[config.mk]
export PLATFORM = ihp-sg13g2
export DESIGN_NAME = npu_loop_seq_flat
export DESIGN_NICKNAME = d
export VERILOG_FILES = /design/src/rtl/npu_loop_seq_pkg.sv /design/src/rtl/npu_loop_seq_if.sv /design/src/rtl/npu_loop_stage.sv /design/src/rtl/npu_loop_seq.sv /design/src/flat_wrapper.sv
export SDC_FILE = /design/constraint.sdc
export NUM_CORES = 1
export LEC_CHECK = 0
export ABC_CLOCK_PERIOD_IN_PS = 1410
export BUFFER_PORTS_ARGS = -buffer_cell sg13g2_buf_2
export CORE_ASPECT_RATIO = 2
export CORE_MARGIN = 18
export CORE_UTILIZATION = 35
export DETAILED_ROUTE_END_ITERATION = 16
export PLACE_DENSITY = 0.53
export SLEW_MARGIN = 20
export SYNTH_ARGS = -nofsm -noshare
export SYNTH_HDL_FRONTEND = slang
export SYNTH_SLANG_ARGS = --single-unit
export TNS_END_PERCENT = 10
[constraint.sdc]
create_clock -name clk -period 1.41 [get_ports clk]
set_input_delay 0.2115 -clock clk [delete_from_list [all_inputs] [get_ports clk]]
set_output_delay 0.2115 -clock clk [all_outputs]
set_load 0.03 [all_outputs]
[src/rtl/npu_loop_seq_pkg.sv]
// npu_loop_seq shared package: defaults, bound vector, FSM states.
// Also provides a ceil-division helper for tiled loop bounds.
package npu_loop_seq_pkg;

  localparam int NLVL_DEF   = 4;
  localparam int CNT_W_DEF  = 8;
  localparam int ADDR_W_DEF = 16;

  typedef logic [NLVL_DEF*CNT_W_DEF-1:0] bound_vec_t;

  typedef enum logic [1:0] {
    S_IDLE,
    S_RUN,
    S_DONE
  } state_t;

  function automatic int unsigned ceil_div(
    input int unsigned a,
    input int unsigned b
  );
    return (a + b - 1) / b;
  endfunction

endpackage

[src/rtl/npu_loop_seq_if.sv]
// npu_loop_seq handshake bundle: config, control and index stream.
// lin_addr exists only when NPU_LOOP_SEQ_LINADDR_EN is defined.
interface npu_loop_seq_if #(
  parameter int NLVL   = 4,
  parameter int CNT_W  = 8,
  parameter int ADDR_W = 16
);

  logic                  cfg_valid;
  logic                  cfg_ready;
  logic [NLVL*CNT_W-1:0] cfg_bound;
  logic                  start;
  logic                  abort;
  logic                  busy;
  logic                  idx_valid;
  logic                  idx_ready;
  logic [NLVL*CNT_W-1:0] idx;
  logic                  idx_last;
  logic                  done;
`ifdef NPU_LOOP_SEQ_LINADDR_EN
  logic [ADDR_W-1:0]     lin_addr;
`endif

  modport master (
    output cfg_valid, cfg_bound, start,
    output abort, idx_ready,
`ifdef NPU_LOOP_SEQ_LINADDR_EN
    input  lin_addr,
`endif
    input  cfg_ready, busy, idx_valid,
    input  idx, idx_last, done
  );

  modport slave (
    input  cfg_valid, cfg_bound, start,
    input  abort, idx_ready,
`ifdef NPU_LOOP_SEQ_LINADDR_EN
    output lin_addr,
`endif
    output cfg_ready, busy, idx_valid,
    output idx, idx_last, done
  );

endinterface

[src/rtl/npu_loop_stage.sv]
// One odometer digit: counter with bound compare, wrap and carry.
// Bound must be >= 1; it only changes while the counter sits at 0.
module npu_loop_stage #(
  parameter int CNT_W = 8
) (
  input  logic             clk,
  input  logic             rst_n,
  input  logic             clr_i,
  input  logic             inc_i,
  input  logic [CNT_W-1:0] bound_i,
  output logic [CNT_W-1:0] cnt_o,
  output logic             at_max_o,
  output logic             carry_o
);

  logic [CNT_W-1:0] cnt_q, cnt_d;
  logic             at_max;

  assign at_max   = cnt_q == bound_i - CNT_W'(1);
  assign at_max_o = at_max;
  assign carry_o  = inc_i && at_max && !clr_i;
  assign cnt_o    = cnt_q;

  always_comb begin
    cnt_d = cnt_q;
    unique case (1'b1)
      clr_i:                     cnt_d = '0;
      !clr_i && inc_i && at_max: cnt_d = '0;
      !clr_i && inc_i && !at_max:
        cnt_d = cnt_q + CNT_W'(1);
      default: ;
    endcase
  end

  always_ff @(posedge clk or negedge rst_n) begin
    if (!rst_n) cnt_q <= '0;
    else        cnt_q <= cnt_d;
  end

endmodule

[src/rtl/npu_loop_seq.sv]
// Nested-loop index sequencer (odometer over NLVL levels).
// Optional lin_addr output: define NPU_LOOP_SEQ_LINADDR_EN.
module npu_loop_seq
  import npu_loop_seq_pkg::*;
#(
  parameter int NLVL   = NLVL_DEF,
  parameter int CNT_W  = CNT_W_DEF,
  parameter int ADDR_W = ADDR_W_DEF
) (
  input  logic           clk,
  input  logic           rst_n,
  npu_loop_seq_if.slave  bus
);

  state_t state_q, state_d;

  logic [NLVL-1:0][CNT_W-1:0] bnd_q;
  logic [NLVL-1:0][CNT_W-1:0] cnt;
  logic [NLVL-1:0]            at_max;
  logic [NLVL:0]              carry;

  logic cfg_acc, run, xfer, clr;
  logic cfg_rdy, busy_w, ivld, dn;

  assign run     = state_q == S_RUN;
  assign cfg_acc = bus.cfg_valid && state_q == S_IDLE;
  assign xfer    = run && bus.idx_ready && !bus.abort;
  assign clr     = (run && bus.abort) ||
                   (state_q == S_IDLE && bus.start);
  assign carry[0] = xfer;

  // Zero bounds degenerate to a single-trip level.
  always_ff @(posedge clk or negedge rst_n) begin
    if (!rst_n) begin
      for (int l = 0; l < NLVL; l++)
        bnd_q[l] <= CNT_W'(1);
    end else if (cfg_acc) begin
      for (int l = 0; l < NLVL; l++)
        bnd_q[l] <=
          (bus.cfg_bound[l*CNT_W +: CNT_W] == '0) ?
          CNT_W'(1) : bus.cfg_bound[l*CNT_W +: CNT_W];
    end
  end

  for (genvar l = 0; l < NLVL; l++) begin : g_lvl
    npu_loop_stage #(.CNT_W(CNT_W)) u_stage (
      .clk      (clk),
      .rst_n    (rst_n),
      .clr_i    (clr),
      .inc_i    (carry[l]),
      .bound_i  (bnd_q[l]),
      .cnt_o    (cnt[l]),
      .at_max_o (at_max[l]),
      .carry_o  (carry[l+1])
    );
  end

  always_ff @(posedge clk or negedge rst_n) begin
    if (!rst_n) state_q <= S_IDLE;
    else        state_q <= state_d;
  end

  always_comb begin
    state_d = state_q;
    unique case (state_q)
      S_IDLE: if (bus.start) state_d = S_RUN;
      S_RUN: begin
        if (bus.abort)       state_d = S_IDLE;
        else if (carry[NLVL]) state_d = S_DONE;
      end
      S_DONE:  state_d = S_IDLE;
      default: state_d = S_IDLE;
    endcase
  end

  always_comb begin
    cfg_rdy = 1'b0;
    busy_w  = 1'b0;
    ivld    = 1'b0;
    dn      = 1'b0;
    unique case (state_q)
      S_IDLE: cfg_rdy = 1'b1;
      S_RUN: begin
        busy_w = 1'b1;
        ivld   = 1'b1;
      end
      S_DONE:  dn = 1'b1;
      default: ;
    endcase
  end

  assign bus.cfg_ready = cfg_rdy;
  assign bus.busy      = busy_w;
  assign bus.idx_valid = ivld;
  assign bus.done      = dn;
  assign bus.idx       = cnt;
  assign bus.idx_last  = run && (&at_max);

`ifdef NPU_LOOP_SEQ_LINADDR_EN
  logic [ADDR_W-1:0] lin_q;

  always_ff @(posedge clk or negedge rst_n) begin
    if (!rst_n)                   lin_q <= '0;
    else if (clr || carry[NLVL])  lin_q <= '0;
    else if (xfer)                lin_q <= lin_q + ADDR_W'(1);
  end

  assign bus.lin_addr = lin_q;
`endif

endmodule

[src/flat_wrapper.sv]
// flat-port wrapper written by rule: the top's interface ports become plain ports
module npu_loop_seq_flat import npu_loop_seq_pkg::*;
#(
  parameter int NLVL   = NLVL_DEF,
  parameter int CNT_W  = CNT_W_DEF,
  parameter int ADDR_W = ADDR_W_DEF
)
  (clk, rst_n, bus_cfg_valid, bus_cfg_bound, bus_start, bus_abort, bus_idx_ready, bus_cfg_ready, bus_busy, bus_idx_valid, bus_idx, bus_idx_last, bus_done);
  npu_loop_seq_if #(.NLVL(NLVL), .CNT_W(CNT_W), .ADDR_W(ADDR_W)) bus_i ();
  input  logic clk;
  input  logic rst_n;
  input wire logic [$bits(bus_i.cfg_valid)-1:0] bus_cfg_valid;
  input wire logic [$bits(bus_i.cfg_bound)-1:0] bus_cfg_bound;
  input wire logic [$bits(bus_i.start)-1:0] bus_start;
  input wire logic [$bits(bus_i.abort)-1:0] bus_abort;
  input wire logic [$bits(bus_i.idx_ready)-1:0] bus_idx_ready;
  output wire logic [$bits(bus_i.cfg_ready)-1:0] bus_cfg_ready;
  output wire logic [$bits(bus_i.busy)-1:0] bus_busy;
  output wire logic [$bits(bus_i.idx_valid)-1:0] bus_idx_valid;
  output wire logic [$bits(bus_i.idx)-1:0] bus_idx;
  output wire logic [$bits(bus_i.idx_last)-1:0] bus_idx_last;
  output wire logic [$bits(bus_i.done)-1:0] bus_done;
  assign bus_i.cfg_valid = bus_cfg_valid;
  assign bus_i.cfg_bound = bus_cfg_bound;
  assign bus_i.start = bus_start;
  assign bus_i.abort = bus_abort;
  assign bus_i.idx_ready = bus_idx_ready;
  assign bus_cfg_ready = bus_i.cfg_ready;
  assign bus_busy = bus_i.busy;
  assign bus_idx_valid = bus_i.idx_valid;
  assign bus_idx = bus_i.idx;
  assign bus_idx_last = bus_i.idx_last;
  assign bus_done = bus_i.done;
  npu_loop_seq #(.NLVL(NLVL), .CNT_W(CNT_W), .ADDR_W(ADDR_W)) u_core (.clk(clk), .rst_n(rst_n), .bus(bus_i));
endmodule
* After elaboration in Yosys (flattened, before gate mapping)
Cells that the tools add are included.
Word-level totals: register bits after elaboration 66, word-level logic and storage cells 88
Operators by class: add/subtract/negate cells 8, equality and inequality tests 8, muxes and demuxes 15, reductions and logical operators 48
Operator list (count):
- 8-bit one-hot mux with 2 select lines | 4
- 8-bit by 1-bit adder with 8-bit output, second input constant | 4
- 8-bit equality test | 4
- 8-bit logical NOT | 4
- 8-bit two-way mux | 4
- 8-bit by 1-bit subtractor with 8-bit output, second input constant | 4
- 1-bit logical AND | 26
- 2-bit nonzero test | 4
- 2-bit OR reduction | 4
- 1-bit logical NOT | 6
- 2-bit two-way mux | 3
- 2-bit one-hot mux with 2 select lines | 1
- 4-bit AND reduction | 1
- 1-bit two-way mux | 3
- 3-bit inequality test, second input constant | 1
- 2-bit by 1-bit equality test with 1-bit output, second input constant | 1
- 2-bit equality test, second input constant | 1
- 2-bit logical NOT | 1
- 2-bit inequality test, second input constant | 1
- 2-bit AND reduction | 1
- 1-bit logical OR | 1

* Longest topological paths before layout
depth in word-level cells 14, mapped depth 11, gate-level depth less buffers 7

* Cells and area by module
From an unflattened synthesis, not the netlist that was laid out.
Unflattened totals: cell total of the unflattened synthesis 418, area, all modules 7190.3 um2
By module, submodules not included:
- npu_loop_stage | times used 4, cells an instance 79, area an instance 1146.7 um2, sequential area each 391.9 um2
- npu_loop_seq | times used 1, cells an instance 102, area an instance 2603.7 um2, sequential area each 1665.6 um2

* Worst setup path after synthesis
Ideal clock, no wire load.
path type reg2reg, start register u_core.g_lvl[0].u_stage.cnt_q[1], end register u_core.g_lvl[3].u_stage.cnt_q[0], library setup time 0.138 ns, arrival 1.498 ns, slack -0.226 ns, stages on the path, launching flop included 12, path buffers 4, path through dfrbpq_1 buf_16 xor2_1 or3_1 a21o_1 a221oi_1 buf_4 and4_1 buf_8 buf_16 nand3b_1 a221oi_1
Between the ends: word-level cells in the longest chain between the ends 11, elaborated cells on any way between the ends 13, those cells by class eq/ne (1); mux (1); reduce/logical (11)
RTL lines:
- from (decl) | line npu_loop_stage.sv:16 | logic [CNT_W-1:0] cnt_q, cnt_d;
- from (signal assigned) | line npu_loop_stage.sv:37 | else cnt_q <= cnt_d;
- 8-bit equality test (*) | line npu_loop_stage.sv:19 | assign at_max = cnt_q == bound_i - CNT_W'(1);
- 1-bit logical AND (*) (6 in a row) | line npu_loop_stage.sv:21 | assign carry_o = inc_i && at_max && !clr_i;
- 1-bit logical AND (*) | line npu_loop_stage.sv:28, npu_loop_stage.sv:29
- 1-bit logical AND | line npu_loop_stage.sv:28 | !clr_i && inc_i && at_max: cnt_d = '0;
- 2-bit OR reduction (no source line)
- 8-bit one-hot mux with 2 select lines or 2-bit nonzero test (tied branches)
- to (signal assigned) | line npu_loop_stage.sv:37
- to (decl) | line npu_loop_stage.sv:16
Every way passes the cells marked *; elsewhere a longest branch is shown, timed or not. A chain may end at the register's enable or synchronous reset.

* Worst setup path in the final report
start register u_core.g_lvl[0].u_stage.cnt_q[5], end output port bus_idx_last
Between the ends: word-level cells in the longest chain between the ends 3
RTL lines:
- 8-bit equality test | line npu_loop_stage.sv:19
- 4-bit AND reduction | line npu_loop_seq.sv:97 | assign bus.idx_last = run && (&at_max);
- 1-bit logical AND | line npu_loop_seq.sv:97
- to (decl) | line flat_wrapper.sv:21 | output wire logic [$bits(bus_i.idx_last)-1:0] bus_idx_last;
Every way passes these cells.

==> metrics.cfg <==
[final_layout]
fill_cells=1304
nNetsFinal=741
drive_gt1_share_pct=25.87
design_area_sq_mm=0.01046
area_growth_pct=35.71
n_antenna_cell=0

[placed_design]
dpl_cell_area_sq_mm=0.009197
dp_slack_ps=-197.1
port_buffers=74
place_congestion=0.5295
hpwlAfterDp_mm=15.19

[timing]
setup_viol=34
period_minus_slack_ps=1752
fin_crit_sh_pct=124.2
slew_violations=0
final_hold_viol_count=0
whs_ps=100.2
fmax_mhz=570.9
slew_headroom_pct=88.48
fin_ws_ps=-341.6
final.setup.tns_ps=-5300
clock_skew_ps=7.083
rsz0062_at_grt=true
tightestPinTransition_ps=288.8
drv_fanout=1

[power]
p_seq_share_pct=44.4
p_per_area_mw_per_mm2=662.9
power_frac_clock_pct=35.0
combPwrFrac_pct=20.6
leakagePower_uw=0.7718
power_uw=6934
p_switching_uw=1587
peakVddDrop_v=0.006531
sw_frac_of_total_pct=22.89
internal_power_uw=5346

[floorplanning]
initial_utilization_pct=35.43
tap_cells=0
die_w_microns=140.9
die_area_sq_mm=0.03465
coreArea_sq_mm=0.02175
rows=55
die_h_microns=245.9
pin_count=75

[grt]
overflow=0
grt_pass1_vias=4318
grt_pass1_wl_mm=29.38
grt_max_degree=17
antenna_found_initial=0
grtUsageTotal_pct=7.667

[critical_path]
crit_chain=xnor2_1, nor2b_2, a22oi_1, a221oi_1, buf_2, and4_1, and3_2, buf_8
endpoint_kind=output pin
cpMaxStageDelayCell=dfrbpq_2
path_buf_inv=2
path_delay_family=simple AND/OR/NAND/NOR gates
crit_type=reg -> out
r2r-start=u_core.g_lvl[0].u_stage.cnt_o[5]
path_max_fanout=3
r2r_slack_ps=-260
critPathLaunchType=register
critical_path_required_ps=1200
setup.worst_path.start=u_core.g_lvl[0].u_stage.cnt_o[5]
crit_arrival_ps=1540
slowest_delay_ps=190

[flow_run]
cap_viol_max_count=0

[drt]
firstDrtPassIters=4
via_count=4251
drt-wirelength-per-cell_microns=26.46
postRouteAntennaNets=0
drc_errors=0
viasPerCell=5.945
finalWirelength_mm=18.92
drt_iter0_drc=282

[clocking]
cts_buffers=17
cts_tree=done
ctsLongestPathBuffers=2
htreeDepth=4
cts_hold_buf=0
clk_pin_slew_ps=30
clk_latency_ps=290
numClockSinks=66
cts_root_buffer=buf_8

[status]
violations=max-fanout violations, negative setup slack
status=finished with violations

[synthesis]
synthCells=466
synth-seq-cells=66
synth_area_leader_cell=dfrbpq_1
synth_area_sq_mm=0.007708
synth_top_cell_area_share_pct=41.95
yosys_warnings=1
synth_nets=504
yosysUniqueCellTypes=36
syn_area_per_cell_sq_um=16.54
synth_area_leaders=dfrbpq_1 (42%), mux2_1 (11%), a21oi_1 (4.6%), o21ai_1 (2.9%), nand4_1 (2.7%)
seq_area_frac_synth_pct=41.95

[min_path]
hold_class=in -> reg
worstHoldStart=bus_start

placed cells by master (no fill, tap or decap), drive strengths merged, types with 19 or more instances in the layout:
cell type,netlist,routed
nand2,26,26
buf,31,266
inv,19,33
nor3,22,22
nor2,27,27
o21ai,25,25
dfrbpq,66,66
nand4,19,19
a21oi,43,43
nor2b,21,21
mux2,48,48
state kept, by name, indices dropped and copies added, names as in the netlist:
| signal | cells |
|---|---|
| u_core.bnd_q | 32 |
| u_core.g_lvl.u_stage.cnt_o | 32 |
| u_core.state_q | 2 |
logic make-up after synthesis:
family	synth area share (%)
AOI/OAI and AO/OA	12.55
buffers and inverters	7.086
xor gates and xnor gates	4.143
and+or+nand+nor	22.98
muxes	11.30
DFF	41.95
stage by stage:
stage	util (%)	instances
after detailed placement	42.28	660
final	48.08	715
after floorplan	-	466
after CTS	47.37	710
after global placement	42.28	660
after global routing	48.08	715
power groups by stage:
| stage | clock [uW] | sequential [uW] | combinational [uW] |
|---|---|---|---|
| finish | 2430 | 3080 | 1430 |
| floorplan | 0 | 3120 | 819 |
| global route | 2560 | 3110 | 1560 |
| global placement | 0 | 3070 | 1320 |
| detailed placement | 0 | 3080 | 1350 |
| CTS | 2480 | 3070 | 1410 |
worst min-delay path, delay by kind of cell:
kind / cells / cell delay [ps]
buf+inv: 1 / 60
simple gates: 1 / 40
compound gates: 1 / 40
path summary, 6_finish.rpt:
kind / to / cells after the start
worst max-delay path: bus_idx_last / 8
worst min-delay path: u_core.state_q[0] / 3
worst max register to register: u_core.g_lvl[3].u_stage.cnt_o[3] / 11
worst min register to register: u_core.bnd_q[15] / 1
max in group asynchronous: u_core.g_lvl[2].u_stage.cnt_o[6] / 3
min in group asynchronous: u_core.bnd_q[2] / 1
layer usage:
metal | vias to the layer above | global-route usage, % | wire [microns]
Metal1 | 2213 | - | -
Metal5 | - | 0 | 0
Metal2 | 1903 | 21.86 | 10950
Metal3 | 135 | 9.746 | 6837
Metal4 | 0 | 0.4043 | 1129
area by class of cell:
class,count,area (sq um),area share (%)
clock inverters,14,76.20,0.7285
multi-input cells,350,4068,38.89
clock buffers,17,749.3,7.164
flip-flops and latches,66,3264,31.21
repair buffers,249,2199,21.02
inverters,19,103.4,0.9887
repair_timing:
action	CTS	global route
pin swaps	28	12
setup endpoints to repair	34	35
resized for setup	29	25
setup buffers	20	6
synth_stat cells (all sizes together):
| cell type | number |
|---|---|
| nand2 | 26 |
| nor2b | 21 |
| or3 | 6 |
| mux2 | 48 |
| o21ai | 25 |
| or2 | 3 |
| a221oi | 10 |
| and2 | 8 |
| nor4 | 15 |
| nor2 | 27 |
| nand4 | 19 |
| inv | 19 |
| xor2 | 14 |
| and4 | 2 |
| a21oi | 43 |
| a21o | 11 |
| nor3 | 22 |
| buf | 31 |
| a22oi | 4 |
| nand2b | 16 |
| xnor2 | 8 |
| dfrbpq | 66 |
| nand3 | 14 |
| and3 | 4 |
| nand3b | 4 |
(Power assumes the default switching activity.)
